==> config.mk <==
export PLATFORM = ihp-sg13g2
export DESIGN_NAME = ex_muldiv_unit
export DESIGN_NICKNAME = d
export VERILOG_FILES = /design/src/rtl/ex_muldiv_unit.sv
export SDC_FILE = /design/constraint.sdc
export NUM_CORES = 1
export LEC_CHECK = 0
export BUFFER_PORTS_ARGS = -buffer_cell sg13g2_buf_2
export CORE_ASPECT_RATIO = 0.8
export CORE_UTILIZATION = 68
export DETAILED_ROUTE_END_ITERATION = 10
export PLACE_DENSITY = 0.89
export SLEW_MARGIN = 20
export SYNTH_ARGS = -nofsm -noshare
export SYNTH_HDL_FRONTEND = slang
export SYNTH_SLANG_ARGS = --single-unit
export TNS_END_PERCENT = 50
==> constraint.sdc <==
create_clock -name clk_i -period 4.8 [get_ports clk_i]
set_clock_uncertainty 0.15 [all_clocks]
set_input_delay 0 -clock clk_i [delete_from_list [all_inputs] [get_ports clk_i]]
set_output_delay 0 -clock clk_i [all_outputs]
set_load 0.02 [all_outputs]
==> src/rtl/ex_muldiv_unit.sv <==
// Iterative 32-bit MULT/MULTU/DIV/DIVU unit for the EX stage, results land in HI/LO.
// Latency: accept cycle + 32 BUSY iterations, HI/LO written at the end of the last one, then one DONE cycle.
// Backpressure: stall_o holds the pipeline from accept through the last BUSY cycle and drops in DONE.
module ex_muldiv_unit (
  input  logic        clk_i,
  input  logic        rst_i,
  input  logic        start_i,
  input  logic [1:0]  op_i,
  input  logic [31:0] rs_data_i,
  input  logic [31:0] rt_data_i,
  input  logic        flush_i,
  output logic        stall_o,
  output logic        busy_o,
  output logic [31:0] hi_o,
  output logic [31:0] lo_o
);

  typedef enum logic [1:0] {IDLE, BUSY, DONE} state_t;

  state_t      state;
  state_t      state_nxt;
  logic [4:0]  count;
  logic [63:0] acc;        // mult: {partial product, remaining multiplier}; div: {remainder, dividend/quotient}
  logic [31:0] b_mag;      // multiplicand or divisor magnitude
  logic        is_div;
  logic        neg_q;      // negate product (mult) or quotient (div)
  logic        neg_r;      // negate remainder (div only)

  logic        accept;
  logic        last_iter;
  logic        a_neg;
  logic        b_neg;
  logic [31:0] a_mag_in;
  logic [31:0] b_mag_in;
  logic [32:0] mul_sum;
  logic [63:0] mul_nxt;
  logic [32:0] div_shift;
  logic [32:0] div_diff;
  logic [63:0] div_nxt;
  logic [63:0] iter_nxt;
  logic [63:0] prod_fix;
  logic [31:0] fix_hi;
  logic [31:0] fix_lo;

  assign accept    = (state == IDLE) && start_i && !flush_i;
  assign last_iter = (state == BUSY) && !flush_i && (count == 5'd31);

  // Operand magnitudes; magnitude of 0x80000000 is 0x80000000, which still fits 32 unsigned bits
  always_comb begin
    a_neg    = !op_i[0] && rs_data_i[31];
    b_neg    = !op_i[0] && rt_data_i[31];
    a_mag_in = a_neg ? (32'd0 - rs_data_i) : rs_data_i;
    b_mag_in = b_neg ? (32'd0 - rt_data_i) : rt_data_i;
  end

  // One shift-add or one restoring-divide step, plus the final sign fixup
  always_comb begin
    mul_sum   = {1'b0, acc[63:32]} + (acc[0] ? {1'b0, b_mag} : 33'd0);
    mul_nxt   = {mul_sum, acc[31:1]};
    div_shift = {acc[63:32], acc[31]};
    div_diff  = div_shift - {1'b0, b_mag};
    if (div_diff[32]) begin
      div_nxt = {div_shift[31:0], acc[30:0], 1'b0};
    end else begin
      div_nxt = {div_diff[31:0], acc[30:0], 1'b1};
    end
    iter_nxt = is_div ? div_nxt : mul_nxt;
    prod_fix = neg_q ? (64'd0 - iter_nxt) : iter_nxt;
    if (is_div) begin
      fix_lo = neg_q ? (32'd0 - iter_nxt[31:0])  : iter_nxt[31:0];
      fix_hi = neg_r ? (32'd0 - iter_nxt[63:32]) : iter_nxt[63:32];
    end else begin
      fix_lo = prod_fix[31:0];
      fix_hi = prod_fix[63:32];
    end
  end

  // State register
  always_ff @(posedge clk_i) begin
    if (rst_i) begin
      state <= IDLE;
    end else begin
      state <= state_nxt;
    end
  end

  // Next-state and pipeline-control outputs
  always_comb begin
    state_nxt = state;
    stall_o   = 1'b0;
    busy_o    = 1'b0;
    case (state)
      IDLE: begin
        if (start_i && !flush_i) begin
          state_nxt = BUSY;
          stall_o   = 1'b1;
        end
      end
      BUSY: begin
        stall_o = 1'b1;
        busy_o  = 1'b1;
        if (flush_i) begin
          state_nxt = IDLE;
        end else if (count == 5'd31) begin
          state_nxt = DONE;
        end
      end
      DONE: begin
        state_nxt = IDLE;
      end
      default: begin
        state_nxt = IDLE;
      end
    endcase
  end

  // Datapath: latch operands at accept, iterate in BUSY, commit HI/LO on the last iteration
  always_ff @(posedge clk_i) begin
    if (rst_i) begin
      count  <= 5'd0;
      acc    <= 64'd0;
      b_mag  <= 32'd0;
      is_div <= 1'b0;
      neg_q  <= 1'b0;
      neg_r  <= 1'b0;
      hi_o   <= 32'd0;
      lo_o   <= 32'd0;
    end else if (accept) begin
      count  <= 5'd0;
      acc    <= {32'd0, a_mag_in};
      b_mag  <= b_mag_in;
      is_div <= op_i[1];
      // Divide by zero must leave LO all ones, so the quotient is never negated then
      neg_q  <= (a_neg ^ b_neg) && !(op_i[1] && (rt_data_i == 32'd0));
      neg_r  <= op_i[1] && a_neg;
    end else if ((state == BUSY) && !flush_i) begin
      acc   <= iter_nxt;
      count <= count + 5'd1;
      if (last_iter) begin
        hi_o <= fix_hi;
        lo_o <= fix_lo;
      end
    end
  end

endmodule

==> results by group, run 1 <==
STA
  – Unrepaired setup endpoints after global routing: no
  – Max Transition Viols Final: 0
  – Final worst path period share: 86.4%
  – Worst-Margin Slew: 0.556 ns
  – Setup TNS Final: 0 ns
  – Pins over their fanout limit: 1
  – Max Fclk: 241 MHz
  – Tmin final: 4.15 ns
  – Final setup fails: 0
  – Final hold viol count: 0
  – Worst rel slew slack: 77.8%

Drt
  – DR pass1 iterations: 5
  – DR iter-0 viols: 2142
  – Vias per cell: 6.93
  – Detail Route Antenna Nets: 0
  – Via count: 20878
  – Routed wire length: 87.5 mm
  – Routed WL per cell: 29.1 microns
  – Remaining DRCs: 0

Power
  – Pwr per Cell Area: 117 nW/um^2
  – Worst VDD drop: 4.12 mV
  – LEAKAGE: 809 nW

Clock network
  – Num CTS Buffers: 49
  – Setup Fix Bufs, Post-CTS: 0
  – CTS tree: built
  – H-tree depth: 5
  – Clock Path Buffers: 3
  – Clk slew on worst S/H paths: 0.03 ns
  – Sink Count: 170
  – Worst skew pair latency: 0.39 ns
  – Clock root buffer: buf_8

GRT
  – Total GRT Usage: 18.1%
  – First-pass GRT wire length: 135 mm
  – Grt ovf: 0
  – Vias in the first global route: 19509
  – Largest net degree at the start of global routing: 17
  – Antenna violations before repair: 0

Floorplan
  – Die Footprint: 63000 sq um
  – Top-level I/O count: 136
  – Die H: 228 microns
  – Die width: 276 microns
  – Starting Density: 69.6%
  – Std-Cell Rows: 50
  – Tapcell count: 0
  – CORE AREA: 45500 sq um

Place
  – Buffers on Ports: 135
  – Cells after DPL: 2833
  – Final HPWL DP: 63.9 mm
  – GPL Wtd Cong: 0.555

Worst setup path
  – Critical Path AT: 4.25 ns
  – Worst path required time: 4.90 ns
  – Kind of critical path: register to register
  – Startpoint types: register
  – CP endpoint kind: register
  – Largest fanout on the critical path: 8

Final layout
  – Layout cell share with drive strength beyond 1: 6.74%
  – Nets@finish: 3075
  – Layout fillers: 1853
  – Post-route insts no fill: 3013
  – # diodes: 0
  – Synthesis-to-layout area growth: 15.5%

Logic synthesis
  – Synth area leaders: dfrbpq_1 (26%), xnor2_1 (7.8%), nor2_1 (7.8%)
  – Synth cell types: 39
  – #FFs+latches synth: 170
  – Syn Inst Count: 2629
  – Syn Area/Cell: 12.0 sq um
  – Synth top area share: 26.3%
  – Post-synthesis cell area: 31600 sq um
  – Yosys warns: 1
  – Register area share after synthesis: 26.3%
  – Area leader, netlist: dfrbpq_1

Min path
  – HP Class: primary input to register

Run status
  – Failing checks: fanout limit
  – Status: complete, but fails checks

Run
  – Max-cap violations: 0
-- critical path, cell delays in order, from the launching register on --
cell,delay (ns)
dfrbpq_1,0.25
buf_1,0.19
buf_1,0.20
buf_1,0.18
buf_1,0.15
buf_1,0.17
buf_1,0.18
buf_1,0.18
nand2_1,0.13
xor2_1,0.12
nor3_1,0.15
and2_1,0.17
nand3_1,0.18
and2_1,0.16
a22oi_1,0.10
xnor2_1,0.11
a221oi_1,0.21
nor4_1,0.30
nand3b_1,0.24
nor3_1,0.16
nand2_1,0.10
mux2_1,0.16
a21oi_1,0.08
-- cell usage in the layout (no fill, tap or decap), drive strengths merged, types with 99 or more instances in the layout --
| cell | synthesis | routed |
|---|---|---|
| a21oi | 237 | 237 |
| buf | 315 | 399 |
| dfrbpq | 170 | 170 |
| dlygate4sd3 | 0 | 121 |
| inv | 89 | 99 |
| nand2 | 320 | 320 |
| nor2 | 339 | 339 |
| nor3 | 135 | 135 |
| o21ai | 179 | 179 |
| tiehi | 1 | 170 |
| xnor2 | 170 | 170 |
-- final timing paths --
check        slack, ns                     to                   from  cells past startpoint
min reg2reg       0.14  lo_o[12]$_SDFFE_PP0P_  lo_o[12]$_SDFFE_PP0P_                      2
max               0.65  hi_o[29]$_SDFFE_PP0P_    acc[0]$_SDFFE_PP0P_                     22
max reg2reg       0.65  hi_o[29]$_SDFFE_PP0P_    acc[0]$_SDFFE_PP0P_                     22
min               0.05   acc[30]$_SDFFE_PP0P_                start_i                      6
-- cell families after synthesis --
kind of cell              synth area share (%)
and+or+nand+nor                           33.8
muxes                                     2.64
other                                   0.0229
xor gates and xnor gates                  10.6
AOI/OAI and AO/OA                         16.8
buffers and inverters                     9.91
DFF                                       26.3
-- flip-flops by register name, indices dropped and copies added, names as in the netlist --
register,count
neg_r,1
lo_o,32
neg_q,1
acc,64
hi_o,32
is_div,1
state,2
count,5
b_mag,32
-- routing by layer --
metal | share of wire, % | global-route usage [%] | up-vias | routed length (microns)
Metal2 | 44 | 44.5 | 9431 | 38200
Metal4 | 13 | 2.24 | 77 | 11000
Metal3 | 43 | 27.5 | 1869 | 37700
Metal1 | - | - | 9501 | -
Metal5 | 0.77 | 0.0765 | - | 676
-- through the flow --
step	instance area, sq um	power (mW)	hold slack (ns)	utilization [%]	setup WS, ns
finish	36500	4.28	0.0506	80.4	0.651
global placement	33000	2.62	0.0697	72.6	1.06
detailed placement	33000	2.65	0.0820	72.6	0.827
global route	36500	4.40	0.0518	80.4	0.391
floorplan	32900	2.52	-0.0493	-	1.59
CTS	36500	4.22	0.0214	80.4	0.785
-- cells in the mapped netlist, drive strengths merged --
| library cell | instances |
|---|---|
| xor2 | 61 |
| and2 | 59 |
| nand3b | 14 |
| nand4 | 34 |
| nand2 | 320 |
| mux2 | 46 |
| a22oi | 38 |
| dfrbpq | 170 |
| nand2b | 72 |
| nor2 | 339 |
| nor2b | 57 |
| nor3 | 135 |
| or2 | 28 |
| nand3 | 80 |
| nor4 | 37 |
| or4 | 16 |
| and4 | 16 |
| or3 | 18 |
| o21ai | 179 |
| xnor2 | 170 |
| a221oi | 50 |
| a21o | 30 |
| tiehi | 1 |
| a21oi | 237 |
| buf | 315 |
| inv | 89 |
| and3 | 18 |
-- power breakdown --
part | internal [mW] | switching, mW | total [mW]
sequential | 1.97 | 0.0359 | 2.00
combinational | 0.314 | 0.455 | 0.770
clock | 0.996 | 0.514 | 1.51
total | 3.28 | 1.01 | 4.28
-- cell type report --
class	instances	area, sq um	area share, %
repair buffers	471	4760	13.0
multi-input cells	2054	20200	55.2
inverters	89	486	1.33
clock inverters	10	54.4	0.149
flip-flops and latches	170	8330	22.8
clock buffers	49	1500	4.12
tie cells	170	1230	3.38
-- timing repair --
action,4_1_cts,5_1_grt
hold endpoints to repair,85,0
hold buffers,121,0
gates resized for setup,0,0
(Power assumes the default switching activity.)
==> inputs of run 2 (changes only) <==
--- a/config.mk
+++ b/config.mk
@@ -6,9 +6,11 @@
 export NUM_CORES = 1
 export LEC_CHECK = 0
 export BUFFER_PORTS_ARGS = -buffer_cell sg13g2_buf_2
+export CAP_MARGIN = 20
 export CORE_ASPECT_RATIO = 0.8
 export CORE_UTILIZATION = 68
 export DETAILED_ROUTE_END_ITERATION = 10
+export GPL_TIMING_DRIVEN = 0
 export PLACE_DENSITY = 0.89
 export SLEW_MARGIN = 20
 export SYNTH_ARGS = -nofsm -noshare
==> run 2 against run 1 <==
  * The flow still finishes with violations (fanout limit)
  * Final cell count up 8.3%
  * Combinational power up 18%
  * Design area up 5.8%
  * Non-clock buffer count up 250
  * First-iteration DRC count up 46%
  * Routed wire length up 26%
  * Utilization up 4.7 points
  * Sequential power about the same
  * Critical path depth up 2
  * Setup slack worse by 0.57 ns
  * Largest cell class unchanged
  * Largest power group unchanged
==> results by group, run 2 (synthesis gave the netlist of run 1 again) <==
Worst setup path
  – Worst R2R Path Depth: 24 (was 22)
  – Worst r2r src: acc[0]$_SDFFE_PP0P_ (unchanged)
  – Worst R2R Setup Slack: 0.08 ns (was 0.65 ns)
  – Critical Path Max Stage Delay: 0.30 ns (about the same)
  – Most frequent CP cell: buf_1 (unchanged)
  – FF-to-FF End: hi_o[31]$_SDFFE_PP0P_ (was hi_o[29]$_SDFFE_PP0P_)
  – Cells along the critical path: buf_2 -> buf_1 -> buf_4 -> buf_1 -> buf_2 -> buf_1 -> buf_2 -> buf_2 -> buf_1 -> buf_2 -> buf_1 -> buf_1 -> buf_1 -> buf_1 -> nand4_1 -> a22oi_1 -> nand3b_1 -> a221oi_1 -> a21oi_1 -> a21oi_1 -> nor4_2 -> nand3_1 -> mux2_1 -> nand3_1 (was buf_1 -> buf_1 -> buf_1 -> buf_1 -> buf_1 -> buf_1 -> buf_1 -> nand2_1 -> xor2_1 -> nor3_1 -> and2_1 -> nand3_1 -> and2_1 -> a22oi_1 -> xnor2_1 -> a221oi_1 -> nor4_1 -> nand3b_1 -> nor3_1 -> nand2_1 -> mux2_1 -> a21oi_1)
  – Max stage delay cell, worst path: nor4_2 (was nor4_1)
  – Worst path required time: 4.90 ns (about the same)
  – Startpoint types: register (unchanged)
  – Kind of critical path: register to register (unchanged)
  – WP buf/inv: 14 (was 7)
  – CP endpoint kind: register (unchanged)
  – Critical Path AT: 4.82 ns (was 4.25 ns)
  – CP delay by family, top: buffers and inverters (was simple AND/OR/NAND/NOR gates)
  – Largest fanout on the critical path: 8 (unchanged)

Min path
  – Hold wc startpoint: rt_data_i[25] (was start_i)
  – Hold EP: b_mag[25]$_SDFFE_PP0P_ (was acc[30]$_SDFFE_PP0P_)
  – HP Class: primary input to register (unchanged)
  – Hold path depth: 4 (was 6)

Floorplan
  – Tapcell count: 0 (unchanged)
  – Top-level I/O count: 136 (unchanged)
  – Die width: 276 microns (unchanged)
  – Die H: 228 microns (unchanged)
  – Die Footprint: 63000 sq um (unchanged)
  – Starting Density: 69.6% (unchanged)
  – Std-Cell Rows: 50 (unchanged)
  – CORE AREA: 45500 sq um (unchanged)

Final layout
  – Nets@finish: 3325 (was 3075)
  – Synthesis-to-layout area growth: 22.2% (was 15.5%)
  – Top reg by flops: acc (unchanged)
  – Max FFs per register: 64 (unchanged)
  – Fin area: 38700 sq um (was 36500 sq um)
  – Most frequent cells in the layout: buf_1 (378), nor2_1 (339), nand2_1 (320) (was nor2_1 (339), nand2_1 (320), a21oi_1 (235))
  – End-of-flow core utilization: 85.1% (was 80.4%)
  – Most common cell after layout, fill and taps aside: buf_1 (was nor2_1)
  – Layout cell share with drive strength beyond 1: 9.13% (was 6.74%)
  – # diodes: 0 (unchanged)

Drt
  – Remaining DRCs: 0 (unchanged)
  – Via count: 23252 (was 20878)
  – Routed WL per cell: 33.8 microns (was 29.1 microns)
  – DR pass1 iterations: 7 (was 5)
  – Vias per cell: 7.13 (was 6.93)
  – Routed wire length: 110 mm (was 87.5 mm)
  – DR iter-0 viols: 3129 (was 2142)
  – Detail Route Antenna Nets: 0 (unchanged)

Power
  – LEAKAGE: 704 nW (was 809 nW)
  – Worst VDD drop: 2.16 mV (was 4.12 mV)
  – Pwr per Cell Area: 115 nW/um^2 (was 117 nW/um^2)
  – Final Total Pwr: 4.46 mW (was 4.28 mW)

STA
  – Final worst path period share: 98.4% (was 86.4%)
  – Final hold viol count: 0 (unchanged)
  – Unrepaired setup endpoints after global routing: no (unchanged)
  – Max Fclk: 212 MHz (was 241 MHz)
  – Worst-Margin Slew: 0.486 ns (was 0.556 ns)
  – Fin worst setup slack: 0.0785 ns (was 0.651 ns)
  – Max Transition Viols Final: 0 (unchanged)
  – Hold_ws: 0.117 ns (was 0.0506 ns)
  – Final setup fails: 0 (unchanged)
  – Pins over their fanout limit: 1 (unchanged)
  – Tmin final: 4.72 ns (was 4.15 ns)
  – Worst rel slew slack: 80.6% (was 77.8%)

Clock network
  – Sink Count: 170 (unchanged)
  – Clock Path Buffers: 3 (unchanged)
  – CTS tree: built (unchanged)
  – Setup Fix Bufs, Post-CTS: 0 (unchanged)
  – H-tree depth: 5 (unchanged)
  – Clock root buffer: buf_8 (unchanged)
  – Worst skew pair latency: 0.38 ns (was 0.39 ns)
  – Clk slew on worst S/H paths: 0.03 ns (about the same)
  – Num CTS Buffers: 49 (unchanged)

Place
  – Post-place setup slack: -0.146 ns (was 0.827 ns)
  – Final HPWL DP: 80.3 mm (was 63.9 mm)
  – Buffers on Ports: 128 (was 135)
  – GPL Wtd Cong: 0.586 (was 0.555)
  – Placed cell area: 35200 sq um (was 33000 sq um)

GRT
  – Antenna violations before repair: 0 (unchanged)
  – Total GRT Usage: 22.5% (was 18.1%)
  – First-pass GRT wire length: 161 mm (was 135 mm)
  – Grt ovf: 0 (unchanged)
  – Vias in the first global route: 20958 (was 19509)
  – Largest net degree at the start of global routing: 17 (unchanged)

Run status
  – Failing checks: fanout limit (unchanged)
  – Status: complete, but fails checks (unchanged)

Run
  – Max-cap violations: 0 (unchanged)
[run 2: metrics by stage]
step,std cells,TNS [ns]
detailed placement,3090,-0.222
finish,3263,0
floorplan,2798,0
global route,3263,0
global placement,2926,0
CTS,3263,0
[run 2: power by group]
group / switching, mW / internal [mW]
registers: 0.0174 / 1.96
clock network: 0.567 / 0.997
logic: 0.552 / 0.359
[run 2: layout make-up]
cell class / count / area [sq um]
Multi-Input combinational cell: 2054 / 20200
Sequential cell: 170 / 8330
Fill cell: 1738 / 6790
Timing Repair Buffer: 406 / 4220
Buffer: 315 / 2650
Clock buffer: 49 / 1500
Tie cell: 170 / 1230
Inverter: 89 / 486
Clock inverter: 10 / 54.4
[run 2: how the worst max path moves through the flow]
stage	end	slack [ns]	cells after the start	start
2_1_floorplan	hi_o[31]$_SDFFE_PP0P_	1.59	24	b_mag[0]$_SDFFE_PP0P_
3_3_place_gp	hi_o[22]$_SDFFE_PP0P_	0.78	14	is_div$_SDFFE_PP0P_
3_5_place_dp	hi_o[31]$_SDFFE_PP0P_	-0.15	24	acc[0]$_SDFFE_PP0P_
4_1_cts	hi_o[31]$_SDFFE_PP0P_	0.02	24	acc[0]$_SDFFE_PP0P_
5_1_grt	hi_o[31]$_SDFFE_PP0P_	0.0008	24	acc[0]$_SDFFE_PP0P_
6_report	hi_o[31]$_SDFFE_PP0P_	0.08	24	acc[0]$_SDFFE_PP0P_
[run 2: metal layers]
metal	GRT usage, %	routed length [microns]
Metal4	4.90	17300
Metal3	36.0	48000
Metal2	50.1	41700
Metal5	0.973	3350
[run 2: repair_timing]
action                     4_1_cts  5_1_grt
setup endpoints to repair        3       23
hold buffers                   114        0
pin swaps                        0        0
hold endpoints to repair        89        0
resized for setup                1        3
[run 2: tightest hold or removal path, cell delays in order]
cell and delay [ns]:
dlygate4sd3_1 0.35, buf_2 0.09, xor2_1 0.10, a21oi_1 0.07
